--- src/rtl/sbox_q2_masked_pipe.sv ---
// Second-order (3-share) masked quadratic 4-bit S-box G over NUM_SBOX parallel lanes, valid/ready pipelined.
// Optional macro SBOX_OUT_REG_EN adds a registered stage after share compression (latency 2).
module sbox_q2_masked_pipe #(
    parameter int unsigned NUM_SBOX = 16,
    localparam int unsigned SH_W    = 4 * NUM_SBOX,
    localparam int unsigned RND_W   = 18 * NUM_SBOX
) (
    input  logic             clk,
    input  logic             rst,
    input  logic             in_valid,
    output logic             in_ready,
    input  logic [SH_W-1:0]  in_sh0,
    input  logic [SH_W-1:0]  in_sh1,
    input  logic [SH_W-1:0]  in_sh2,
    input  logic [RND_W-1:0] rnd,
    output logic             out_valid,
    input  logic             out_ready,
    output logic [SH_W-1:0]  out_sh0,
    output logic [SH_W-1:0]  out_sh1,
    output logic [SH_W-1:0]  out_sh2,
    output logic [15:0]      xfer_cnt
);

    // Nine cross-share terms p_i&q_j; linear shares fold into the diagonal; masks XOR to zero overall.
    function automatic logic [8:0] quad_terms(input logic [2:0] p, input logic [2:0] q,
                                              input logic [2:0] lin, input logic [7:0] r);
        logic [8:0] m;
        logic [8:0] t;
        m    = {r[7], r[7:1] ^ r[6:0], r[0]};
        t[0] = (p[0] & q[0]) ^ lin[0] ^ m[0];
        t[1] = (p[0] & q[1]) ^ m[1];
        t[2] = (p[0] & q[2]) ^ m[2];
        t[3] = (p[1] & q[0]) ^ m[3];
        t[4] = (p[1] & q[1]) ^ lin[1] ^ m[4];
        t[5] = (p[1] & q[2]) ^ m[5];
        t[6] = (p[2] & q[0]) ^ m[6];
        t[7] = (p[2] & q[1]) ^ m[7];
        t[8] = (p[2] & q[2]) ^ lin[2] ^ m[8];
        return t;
    endfunction

    // Output share i collects the three registered terms whose left operand is share i.
    function automatic logic [2:0] compress(input logic [8:0] t);
        return {^t[8:6], ^t[5:3], ^t[2:0]};
    endfunction

    logic [NUM_SBOX-1:0][8:0] t2_d, t3_d, t2_q, t3_q;
    logic [NUM_SBOX-1:0][2:0] y0_d, y1_d, y0_q, y1_q;
    logic [SH_W-1:0]          comp_sh0, comp_sh1, comp_sh2;
    logic                     v1;
    logic                     s1_load;
    logic                     s1_adv;

    for (genvar l = 0; l < NUM_SBOX; l++) begin : g_lane
        logic [2:0] a, b, c, d;
        logic [2:0] y2_sh, y3_sh;
        logic [7:0] r2, r3;
        logic [1:0] rl;

        assign a  = {in_sh2[4*l],   in_sh1[4*l],   in_sh0[4*l]};
        assign b  = {in_sh2[4*l+1], in_sh1[4*l+1], in_sh0[4*l+1]};
        assign c  = {in_sh2[4*l+2], in_sh1[4*l+2], in_sh0[4*l+2]};
        assign d  = {in_sh2[4*l+3], in_sh1[4*l+3], in_sh0[4*l+3]};
        assign r2 = rnd[18*l +: 8];
        assign r3 = rnd[18*l+8 +: 8];
        assign rl = rnd[18*l+16 +: 2];

        assign t2_d[l] = quad_terms(b, d, a ^ c, r2);
        assign t3_d[l] = quad_terms(c, d, b, r3);
        // Linear bits: one fresh bit added to two shares keeps the sharing uniform.
        assign y0_d[l] = c ^ {1'b0, rl[0], rl[0]};
        assign y1_d[l] = (c ^ d) ^ {1'b0, rl[1], rl[1]};

        assign y2_sh = compress(t2_q[l]);
        assign y3_sh = compress(t3_q[l]);
        assign comp_sh0[4*l +: 4] = {y3_sh[0], y2_sh[0], y1_q[l][0], y0_q[l][0]};
        assign comp_sh1[4*l +: 4] = {y3_sh[1], y2_sh[1], y1_q[l][1], y0_q[l][1]};
        assign comp_sh2[4*l +: 4] = {y3_sh[2], y2_sh[2], y1_q[l][2], y0_q[l][2]};
    end

    assign s1_load = in_valid & in_ready;

    // Term registers: load only on an accepted input, hold otherwise.
    always_ff @(posedge clk) begin
        if (rst) begin
            v1   <= 1'b0;
            t2_q <= '0;
            t3_q <= '0;
            y0_q <= '0;
            y1_q <= '0;
        end else if (s1_load) begin
            v1   <= 1'b1;
            t2_q <= t2_d;
            t3_q <= t3_d;
            y0_q <= y0_d;
            y1_q <= y1_d;
        end else if (s1_adv) begin
            v1   <= 1'b0;
        end
    end

`ifdef SBOX_OUT_REG_EN
    logic v2;

    assign s1_adv    = !v2 | out_ready;
    assign in_ready  = !rst & !(v1 & v2 & !out_ready);
    assign out_valid = v2;

    // Compressed shares move into the output stage whenever it is empty or draining.
    always_ff @(posedge clk) begin
        if (rst) begin
            v2      <= 1'b0;
            out_sh0 <= '0;
            out_sh1 <= '0;
            out_sh2 <= '0;
        end else if (v1 && s1_adv) begin
            v2      <= 1'b1;
            out_sh0 <= comp_sh0;
            out_sh1 <= comp_sh1;
            out_sh2 <= comp_sh2;
        end else if (out_ready) begin
            v2      <= 1'b0;
        end
    end
`else
    assign s1_adv    = out_ready;
    assign in_ready  = !rst & (!v1 | out_ready);
    assign out_valid = v1;
    assign out_sh0   = comp_sh0;
    assign out_sh1   = comp_sh1;
    assign out_sh2   = comp_sh2;
`endif

    // Completed output transfers, wrapping at 16 bits.
    always_ff @(posedge clk) begin
        if (rst) begin
            xfer_cnt <= '0;
        end else if (out_valid && out_ready) begin
            xfer_cnt <= xfer_cnt + 16'd1;
        end
    end

endmodule

--- config.mk ---
export PLATFORM = asap7
export DESIGN_NAME = sbox_q2_masked_pipe
export DESIGN_NICKNAME = d
export VERILOG_FILES = /design/src/rtl/sbox_q2_masked_pipe.sv
export SDC_FILE = /design/constraint.sdc
export NUM_CORES = 1
export LEC_CHECK = 0
export BUFFER_PORTS_ARGS = -buffer_cell BUFx2_ASAP7_75t_R
export CAP_MARGIN = 20
export CORE_UTILIZATION = 55
export CORNER = BC
export DETAILED_ROUTE_END_ITERATION = 10
export GPL_TIMING_DRIVEN = 1
export PLACE_DENSITY = 0.83
export SYNTH_ARGS = -nofsm -noshare
export SYNTH_HDL_FRONTEND = slang
export SYNTH_SLANG_ARGS = --single-unit
--- constraint.sdc ---
# times in ps, capacitances in fF
create_clock -name clk -period 380 [get_ports clk]
set_clock_uncertainty 5 [all_clocks]
set_input_delay 38 -clock clk [delete_from_list [all_inputs] [get_ports clk]]
set_output_delay 38 -clock clk [all_outputs]
set_load 2 [all_outputs]
==> results.py, run 1 <==
metrics = {
    "outcome": {
        "status": "complete, no violations",
    },
    "clock_tree": {
        "cts_tree": "built",
        "cts_buffers": 23,
        "cts_resized": 0,
        "post-cts-setup-buffers": 0,
        "cts_root_buffer": "BUFx8",
        "cts_buffer_depth": 3,
        "h-tree-depth": 1,
        "hold_buffers": 610,
        "clk_pin_slew_worst_paths_ps": 17,
        "worstSkewPairLatency_ps": 72,
        "clock-sinks": 401,
    },
    "route": {
        "drc_errors": 0,
        "postRouteAntennaNets": 0,
        "drt_iter0_drc": 548,
        "drt-total-wl_um": 10530,
        "first_pass_iters": 5,
        "vias": 30420,
        "vias_per_cell": 7.175,
        "wire_per_inst_um": 2.483,
    },
    "power_and_ir_drop": {
        "leakagePower_nw": 366.7,
        "vdd_ir_drop_max_uv": 8075,
        "power_density_nw_per_um2": 11030,
    },
    "floorplanning": {
        "core_region_area_um2": 717.4,
        "initial_core_util_pct": 55.44,
        "ioPinCount": 694,
        "die_area_um2": 834.6,
        "die_y_um": 28.89,
        "die_x_um": 28.89,
        "rows": 99,
    },
    "worst_setup_path": {
        "crit_fanout": 51,
        "critPathCaptureType": "flip-flop",
        "worst_path_max_delay_cell": "OR3x4",
        "critPathTopFamily": "simple AND/OR/NAND/NOR gates",
        "crit_type": "reg2reg",
        "path_cells": "NOR2x1 > OR3x4 > BUFx24 > OAI21x1",
        "critPathBufInv": 1,
        "required_ps": 434,
        "critPathArrivalTime_ps": 342,
        "max_stage_delay_ps": 71,
        "crit_path_start_kind": "flip-flop",
    },
    "timing": {
        "worst_pin_slew_ps": 293.2,
        "fin_tns_setup_ps": 0,
        "finalCritPeriodShare_pct": 75.99,
        "maxSlewHeadroom_pct": 8.372,
        "setup_viol": 0,
        "clock.fmax_ghz": 3.463,
        "whs_ps": 1.306,
        "rsz0062_at_grt": "no",
        "fin_crit_ps": 288.8,
        "setup_slack_ps": 91.25,
        "finalHoldViolations": 0,
        "drv_slew": 0,
    },
    "synth": {
        "synth_warnings": 1,
        "synth_area_per_cell_um2": 0.1453,
        "ys_types": 26,
        "ys.flop_type": "DFFHQNx1",
        "syn-cell-area_um2": 397.7,
        "postSynthNetCount": 3222,
        "synth_seq_area_share_pct": 29.40,
        "synth_seq_cells": 401,
        "netlist_instances": 2738,
        "async_flop_share_pct": 0,
    },
    "global_routing": {
        "grt_pass1_wl_um": 15830,
        "grt_start_max_net_pins": 126,
        "grt.m2_usage_pct": 30.11,
        "grt_use_m3_pct": 31.64,
        "overflow": 0,
        "gr-usage-all-layers_pct": 14.70,
        "grt.m4_usage_pct": 5.841,
        "grt.busiest_layer": "M3",
        "grt_pass1_vias": 29320,
    },
    "placement": {
        "place_hpwl_um": 7039,
        "place.gp.congestion": 0.6052,
        "portBuffers": 693,
        "dp_slack_ps": 95.50,
    },
    "finish": {
        "fillers": 2694,
        "areaGrowthSynthToFinish_pct": 26.49,
        "drive_above_1_share_pct": 67.23,
        "final_nets": 4459,
        "diodes": 0,
    },
    "hold_path": {
        "hold_class": "in2reg",
    },
    "job": {
        "cap_violations": 0,
    },
}
-- worst min-delay path, cell delays in order --
cell and delay, ps:
BUFx5 22, OR3x1 22, OAI21x1 6
-- cells in the mapped netlist, types with 9 or more instances --
cell	count	share of area [%]
XNOR2x2	642	26
DFFHQNx1	401	29
XOR2x2	320	13
OR3x1	300	6.6
OAI21x1	291	8.5
AND2x2	274	6.0
INVx1	117	1.3
NAND2x1	66	1.5
BUFx2	65	1.2
AND3x1	57	1.3
AO21x1	54	1.2
OA211x2	50	1.5
BUFx3	31	0.68
BUFx4f	28	0.82
NOR2x1	9	0.20
-- final timing paths --
check / slack, ps / to / from / cells past startpoint
worst min register to register: 40 / t3_q[141] / t3_q[141] / 2
worst max-delay path: 91 / t2_q[121] / out_valid / 4
worst min-delay path: 1 / t2_q[89] / rst / 3
worst max register to register: 91 / t2_q[121] / out_valid / 4
-- stage by stage --
stage	cell area [um^2]	util [%]	power, W	instances
6_report	503.0	70.12	0.005549	4240
5_1_grt	503.0	70.12	0.005668	4240
4_1_cts	502.4	70.03	0.005517	4231
3_5_place_dp	447.2	62.33	0.004020	3579
3_3_place_gp	447.2	62.33	0.004007	3579
2_1_floorplan	397.7	-	0.003529	2738
-- cells by family (layout without fill, tap and decap cells) --
group                     Yosys count  count (layout)  synth area share, %
xor gates and xnor gates          962             962                38.79
AOI/OAI and AO/OA                 400             400                11.41
buffers and inverters             251            1505                4.355
DFF                               401             401                29.40
and+or+nand+nor                   724             724                16.04
-- flip-flops by register name, indices dropped and copies added (netlist names) --
signal / flops
t2_q: 144
out_sh0: 32
out_sh1: 32
t3_q: 144
out_valid: 1
xfer_cnt: 16
out_sh2: 32
-- metal layers --
metal  routed length [um]  share of wire, %
M7                      7             0.066
M6                      1            0.0095
M5                    475               4.5
M4                   1575                15
M3                   5245                50
M2                   3224                31
-- placed cells by master (no fill, tap or decap), drive strengths merged, types with 4 or more instances in the layout --
master / synthesis / layout
OAI21: 291 / 291
AO21: 54 / 54
XOR2: 320 / 320
AND5: 5 / 5
AND2: 274 / 274
NAND2: 66 / 66
NOR2: 9 / 9
OR3: 300 / 300
BUF: 133 / 1377
DFFHQN: 401 / 401
OA211: 50 / 50
OR2: 4 / 4
OR4: 4 / 4
AND3: 57 / 57
XNOR2: 642 / 642
INV: 118 / 125
-- area by class of cell --
cell class,count,area (um^2),area share (%)
multi-input cells,2086,263.5,52.38
clock buffers,32,9.025,1.794
repair buffers,1345,99.45,19.77
clock inverters,10,1.735,0.3449
well taps,248,7.232,1.438
inverters,118,5.176,1.029
flip-flops and latches,401,116.9,23.25
-- power breakdown --
group          switching [W]  leakage [nW]  internal, W
combinational       0.000873           292      0.00141
sequential          0.000105          64.9      0.00183
clock               0.000630          9.91     0.000695
No activity file was read; power rests on OpenSTA's default activity.
==> inputs of run 2 (changes only) <==
clock period = 270 ps   (was 380 ps; I/O delays follow)
==> run 2 against run 1 <==
Via count rose by 12%. Combinational power grew 55%. Setup slack lost 77 ps. Die area unchanged. Non-clock buffer count rose by 453. Largest power group unchanged. Highest routed layer is now M6. Clock power up 33%. Sequential share of layout area fell by 1.4 points. Critical path type unchanged. Maximum frequency increased by 13%. Global-route usage increased by 0.63 points. Worst hold slack gained 1.1 ps. Design area increased by 6.5%. Routed wire length increased by 22%.
==> results.py, run 2 (synthesis results as in run 1) <==
metrics = {
    "clock_tree": {
        "post-cts-setup-buffers": 0,
        "cts_buffer_depth": 3,
        "clk_pin_slew_worst_paths_ps": 16,
        "worstSkewPairLatency_ps": 74,
        "cts_buffers": 22,
        "clock-sinks": 401,
        "cts_resized": 0,
        "hold_buffers": 728,
        "cts_root_buffer": "BUFx8",
        "cts_tree": "built",
        "h-tree-depth": 1,
    },
    "finish": {
        "diodes": 0,
        "final_common_cell": "BUFx2",
        "final_nets": 4911,
        "areaGrowthSynthToFinish_pct": 34.65,
        "reg.largest.list": "t2_q x144, t3_q x144",
        "drive_above_1_share_pct": 70.55,
        "final_cell_mix": "1750 x BUFx2, 642 x XNOR2x2, 401 x DFFHQNx1, 320 x XOR2x2, 299 x OR3x1",
        "final_cells": 4690,
        "fillers": 2246,
    },
    "route": {
        "drt_iter0_drc": 561,
        "vias_per_cell": 7.248,
        "postRouteAntennaNets": 0,
        "wire_per_inst_um": 2.730,
        "first_pass_iters": 4,
        "vias": 33990,
        "drt-total-wl_um": 12810,
        "drc_errors": 0,
    },
    "job": {
        "cap_violations": 0,
    },
    "hold_path": {
        "worstHoldStart": "in_sh1[10]",
        "hold_class": "in2reg",
    },
    "power_and_ir_drop": {
        "p_sw_w": 0.002390,
        "p_sw_share_pct": 29.65,
        "power_density_nw_per_um2": 15050,
        "p_int_w": 0.005671,
        "clockPowerShare_pct": 21.9,
        "vdd_ir_drop_max_uv": 13370,
        "power_frac_comb_pct": 44.2,
        "p_seq_share_pct": 33.9,
        "leakagePower_nw": 388.1,
    },
    "placement": {
        "place.gp.congestion": 0.6036,
        "portBuffers": 693,
        "place_hpwl_um": 7116,
        "placed_cells": 3595,
    },
    "worst_setup_path": {
        "critPathBufInv": 3,
        "timing.rr.start": "out_valid",
        "path_common_cell": "BUFx6f",
        "required_ps": 327,
        "critPathArrivalTime_ps": 314,
        "worst_path_max_delay_cell": "OR3x4",
        "path_cells": "NOR2x1 > OR3x4 > BUFx6f > BUFx6f > OAI21x1 > BUFx2",
        "crit_type": "reg2reg",
        "max_stage_delay_ps": 63,
        "crit_path_start": "out_valid",
        "critPathTopFamily": "simple AND/OR/NAND/NOR gates",
        "crit_path_start_kind": "flip-flop",
        "crit_fanout": 29,
        "critPathCaptureType": "flip-flop",
    },
    "outcome": {
        "status": "complete, no violations",
    },
    "floorplanning": {
        "die_area_um2": 834.6,
        "core_region_area_um2": 717.4,
        "ioPinCount": 694,
        "die_y_um": 28.89,
        "initial_core_util_pct": 55.44,
        "die_x_um": 28.89,
        "rows": 99,
    },
    "timing": {
        "fin_crit_ps": 256.2,
        "finalCritPeriodShare_pct": 94.90,
        "finalHoldViolations": 0,
        "clock.fmax_ghz": 3.903,
        "setup_viol": 0,
        "worst_pin_slew_ps": 246.1,
        "maxSlewHeadroom_pct": 23.10,
        "fin_tns_setup_ps": 0,
        "drv_slew": 0,
        "rsz0062_at_grt": "no",
    },
    "global_routing": {
        "overflow": 0,
        "grt_pass1_wl_um": 16410,
        "gr-usage-all-layers_pct": 15.33,
        "grt_start_max_net_pins": 114,
        "grt_pass1_vias": 30110,
    },
}
-- run 2: cell count changes in the layout (fill, tap and decap cells not counted), moves of 2 or more --
cell          change
BUFx2           +438
BUFx6f           +13
BUFx3             +3
BUFx12            +2
BUFx24            -2
BUFx4f            -2
CKINVDCx6p67      -2
INVx5             +2
-- run 2: per-layer routing --
| layer | GRT usage (%) | wire [um] |
|---|---|---|
| M3 | 33.26 | 6670 |
| M4 | 6.067 | 1890 |
| M7 | 0.03357 | 0 |
| M2 | 30.79 | 3562 |
| M6 | 0 | 2 |
| M5 | 4.281 | 681 |
-- run 2: area by class of cell --
cell class	instances	area [um^2]	area share [%]
multi-input cells	2086	263.5	49.21
well taps	248	7.232	1.350
inverters	118	5.176	0.9666
clock inverters	8	0.7436	0.1389
clock buffers	31	8.456	1.579
repair buffers	1798	133.5	24.92
flip-flops and latches	401	116.9	21.84
-- run 2: worst paths after layout --
kind | endpoint | slack, ps | cells after the start
max | t2_q[93] | 14 | 6
min | out_sh1[8] | 2 | 4
max reg2reg | t2_q[93] | 14 | 6
min reg2reg | t3_q[141] | 40 | 2
-- run 2: per-stage QoR --
step	setup slack, ps	hold WS [ps]	instance area [um^2]	total power (W)	utilization, %
floorplan	83.60	25.58	397.7	0.004967	-
global placement	37.22	38.93	449.3	0.005655	62.63
detailed placement	35.97	39.40	449.3	0.005673	62.63
CTS	22.69	-13.97	511.6	0.007737	71.31
global route	10.67	-0.9865	535.5	0.008191	74.65
finish	13.78	2.377	535.5	0.008061	74.65
-- run 2: worst min-delay path: stages --
cell     delay (ps)
BUFx2            17
XNOR2x2          20
NAND2x1           5
OA211x2          23
-- run 2: power by group through the flow --
stage | combinational [W] | clock [W] | sequential (W)
detailed placement | 0.00288 | 0 | 0.00279
global route | 0.00364 | 0.00181 | 0.00274
CTS | 0.00327 | 0.00174 | 0.00272
global placement | 0.00287 | 0 | 0.00279
finish | 0.00356 | 0.00177 | 0.00273
floorplan | 0.00219 | 0 | 0.00278
==> inputs of run 3 (changes only) <==
MAX_ROUTING_LAYER = M5   (was not set)
==> run 3 against run 2 <==
Maximum frequency up 1.9%. Worst hold slack better by 0.95 ps. Routed wire length up 4.6%. Sequential cell count unchanged. Sequential power about the same. Setup slack better by 4.8 ps. Clock power about the same. Via count up 2.0%. Critical path type unchanged.
==> results.py, run 3 (synthesis results as in run 1) <==
metrics = {
    "floorplanning": {
        "die_area_um2": 834.6,
        "rows": 99,
        "core_region_area_um2": 717.4,
        "die_x_um": 28.89,
        "ioPinCount": 694,
        "initial_core_util_pct": 55.44,
        "die_y_um": 28.89,
    },
    "worst_setup_path": {
        "required_ps": 324,
        "worst_path_max_delay_cell": "OR3x4",
        "critPathTopFamily": "simple AND/OR/NAND/NOR gates",
        "critPathBufInv": 2,
        "crit_path_start_kind": "flip-flop",
        "crit_type": "reg2reg",
        "critPathArrivalTime_ps": 306,
        "path_cells": "NOR2x1 > OR3x4 > BUFx3 > OAI21x1 > BUFx2",
        "critPathCaptureType": "flip-flop",
        "max_stage_delay_ps": 60,
        "crit_fanout": 27,
    },
    "timing": {
        "finalCritPeriodShare_pct": 93.11,
        "worst_pin_slew_ps": 244.9,
        "setup_viol": 0,
        "finalHoldViolations": 0,
        "fin_crit_ps": 251.4,
        "fin_tns_setup_ps": 0,
        "clock.fmax_ghz": 3.978,
        "maxSlewHeadroom_pct": 23.45,
        "drv_slew": 0,
        "rsz0062_at_grt": "no",
        "setup_slack_ps": 18.61,
    },
    "power_and_ir_drop": {
        "p_int_w": 0.005734,
        "power_w": 0.008156,
        "p_seq_share_pct": 33.5,
        "p_sw_share_pct": 29.69,
        "p_sw_w": 0.002422,
        "power_frac_comb_pct": 44.5,
        "leakagePower_nw": 390.6,
        "vdd_ir_drop_max_uv": 10550,
        "clockPowerShare_pct": 22.0,
        "power_density_nw_per_um2": 15110,
    },
    "finish": {
        "final_nets": 4961,
        "drive_above_1_share_pct": 70.87,
        "diodes": 0,
        "multi_input_area_um2": 263.5,
        "areaGrowthSynthToFinish_pct": 35.70,
        "final_common_cell": "BUFx2",
        "fillers": 2144,
        "utilization_pct": 75.23,
        "final_cell_mix": "1804 x BUFx2, 642 x XNOR2x2, 401 x DFFHQNx1, 320 x XOR2x2, 299 x OR3x1",
        "final-seq-area_um2": 116.9,
        "reg.largest.list": "t2_q x144, t3_q x144",
    },
    "global_routing": {
        "grt_pass1_vias": 30110,
        "gr-usage-all-layers_pct": 20.37,
        "grt_pass1_wl_um": 16700,
        "grt_start_max_net_pins": 142,
        "overflow": 0,
    },
    "clock_tree": {
        "cts_buffers": 22,
        "cts_resized": 0,
        "clk_pin_slew_worst_paths_ps": 19,
        "cts_buffer_depth": 3,
        "cts_root_buffer": "BUFx8",
        "worstSkewPairLatency_ps": 70,
        "h-tree-depth": 1,
        "clock-sinks": 401,
        "cts_tree": "built",
    },
    "route": {
        "postRouteAntennaNets": 0,
        "drc_errors": 0,
        "vias": 34680,
        "drt-m2-wl_um": 3709,
        "first_pass_iters": 4,
        "drt_iter0_drc": 575,
        "vias_per_cell": 7.320,
        "wl_m4_um": 1922,
        "wire_per_inst_um": 2.827,
        "drt-total-wl_um": 13390,
        "wl_m3_um": 7077,
    },
    "placement": {
        "portBuffers": 693,
        "place_hpwl_um": 7086,
        "dp_slack_ps": 41.58,
        "place.gp.congestion": 0.6739,
    },
    "job": {
        "cap_violations": 0,
    },
    "hold_path": {
        "hold_class": "in2reg",
    },
    "outcome": {
        "status": "complete, no violations",
    },
}
==> run 3: cell types whose count changed in the layout (fill, tap and decap cells not counted) <==
| cell | before | now |
|---|---|---|
| BUFx16f | 20 | 21 |
| BUFx3 | 26 | 25 |
| BUFx24 | 2 | 4 |
| BUFx2 | 1750 | 1804 |
| BUFx6f | 22 | 16 |
| CKINVDCx5p33 | 0 | 1 |
| BUFx4f | 2 | 1 |
| INVx5 | 4 | 0 |
| INVx6 | 1 | 3 |
==> run 3: path summary, 6_finish.rpt <==
kind                            startpoint    endpoint  slack [ps]  depth (start not counted)
worst min register to register    t3_q[85]    t3_q[85]          40                          2
worst max-delay path             out_valid     t2_q[6]          19                          5
worst min-delay path            in_sh2[11]  out_sh2[9]           3                          4
worst max register to register   out_valid     t2_q[6]          19                          5
==> run 3: power groups by stage <==
stage,sequential [W],clock [W],combinational [W]
finish,0.00274,0.00179,0.00363
global route,0.00274,0.00184,0.00370
CTS,0.00272,0.00177,0.00327
detailed placement,0.00279,0,0.00288
global placement,0.00279,0,0.00286
floorplan,0.00278,0,0.00219
==> run 3: cell type report <==
cell class                 instances  area share [%]
clock buffer                      30           1.613
clock inverter                     7          0.1648
inverter                         118          0.9590
multi-input combinational       2086           48.82
sequential                       401           21.67
tap                              248           1.340
timing repair buffer            1848           25.44
==> run 3: routing by layer <==
layer	global-route usage, %	vias to the layer above	share of wire (%)
M5	4.008	0	5.1
M4	5.481	622	14
M3	34.85	3384	53
M1	-	12300	-
M6	-	0	0
M2	31.35	18380	28
M7	-	-	0
==> run 3: tightest hold or removal path, cell delays in order <==
cell,delay (ps)
BUFx2,17
XNOR2x2,21
NAND2x1,5
OA211x2,23
==> run 3: what timing repair did <==
| item | CTS | global route |
|---|---|---|
| hold buffers | 728 | 383 |
| hold endpoints to repair | 386 | 160 |
| setup buffers | 0 | 0 |
==> run 3: metrics by stage <==
step	hold slack, ps	instances	instance area (um^2)
after floorplan	25.58	2738	397.7
final	3.325	4738	539.7
after detailed placement	39.41	3589	448.8
after global placement	38.92	3589	448.8
after global routing	-0.7968	4738	539.7
after CTS	-15.25	4354	511.5
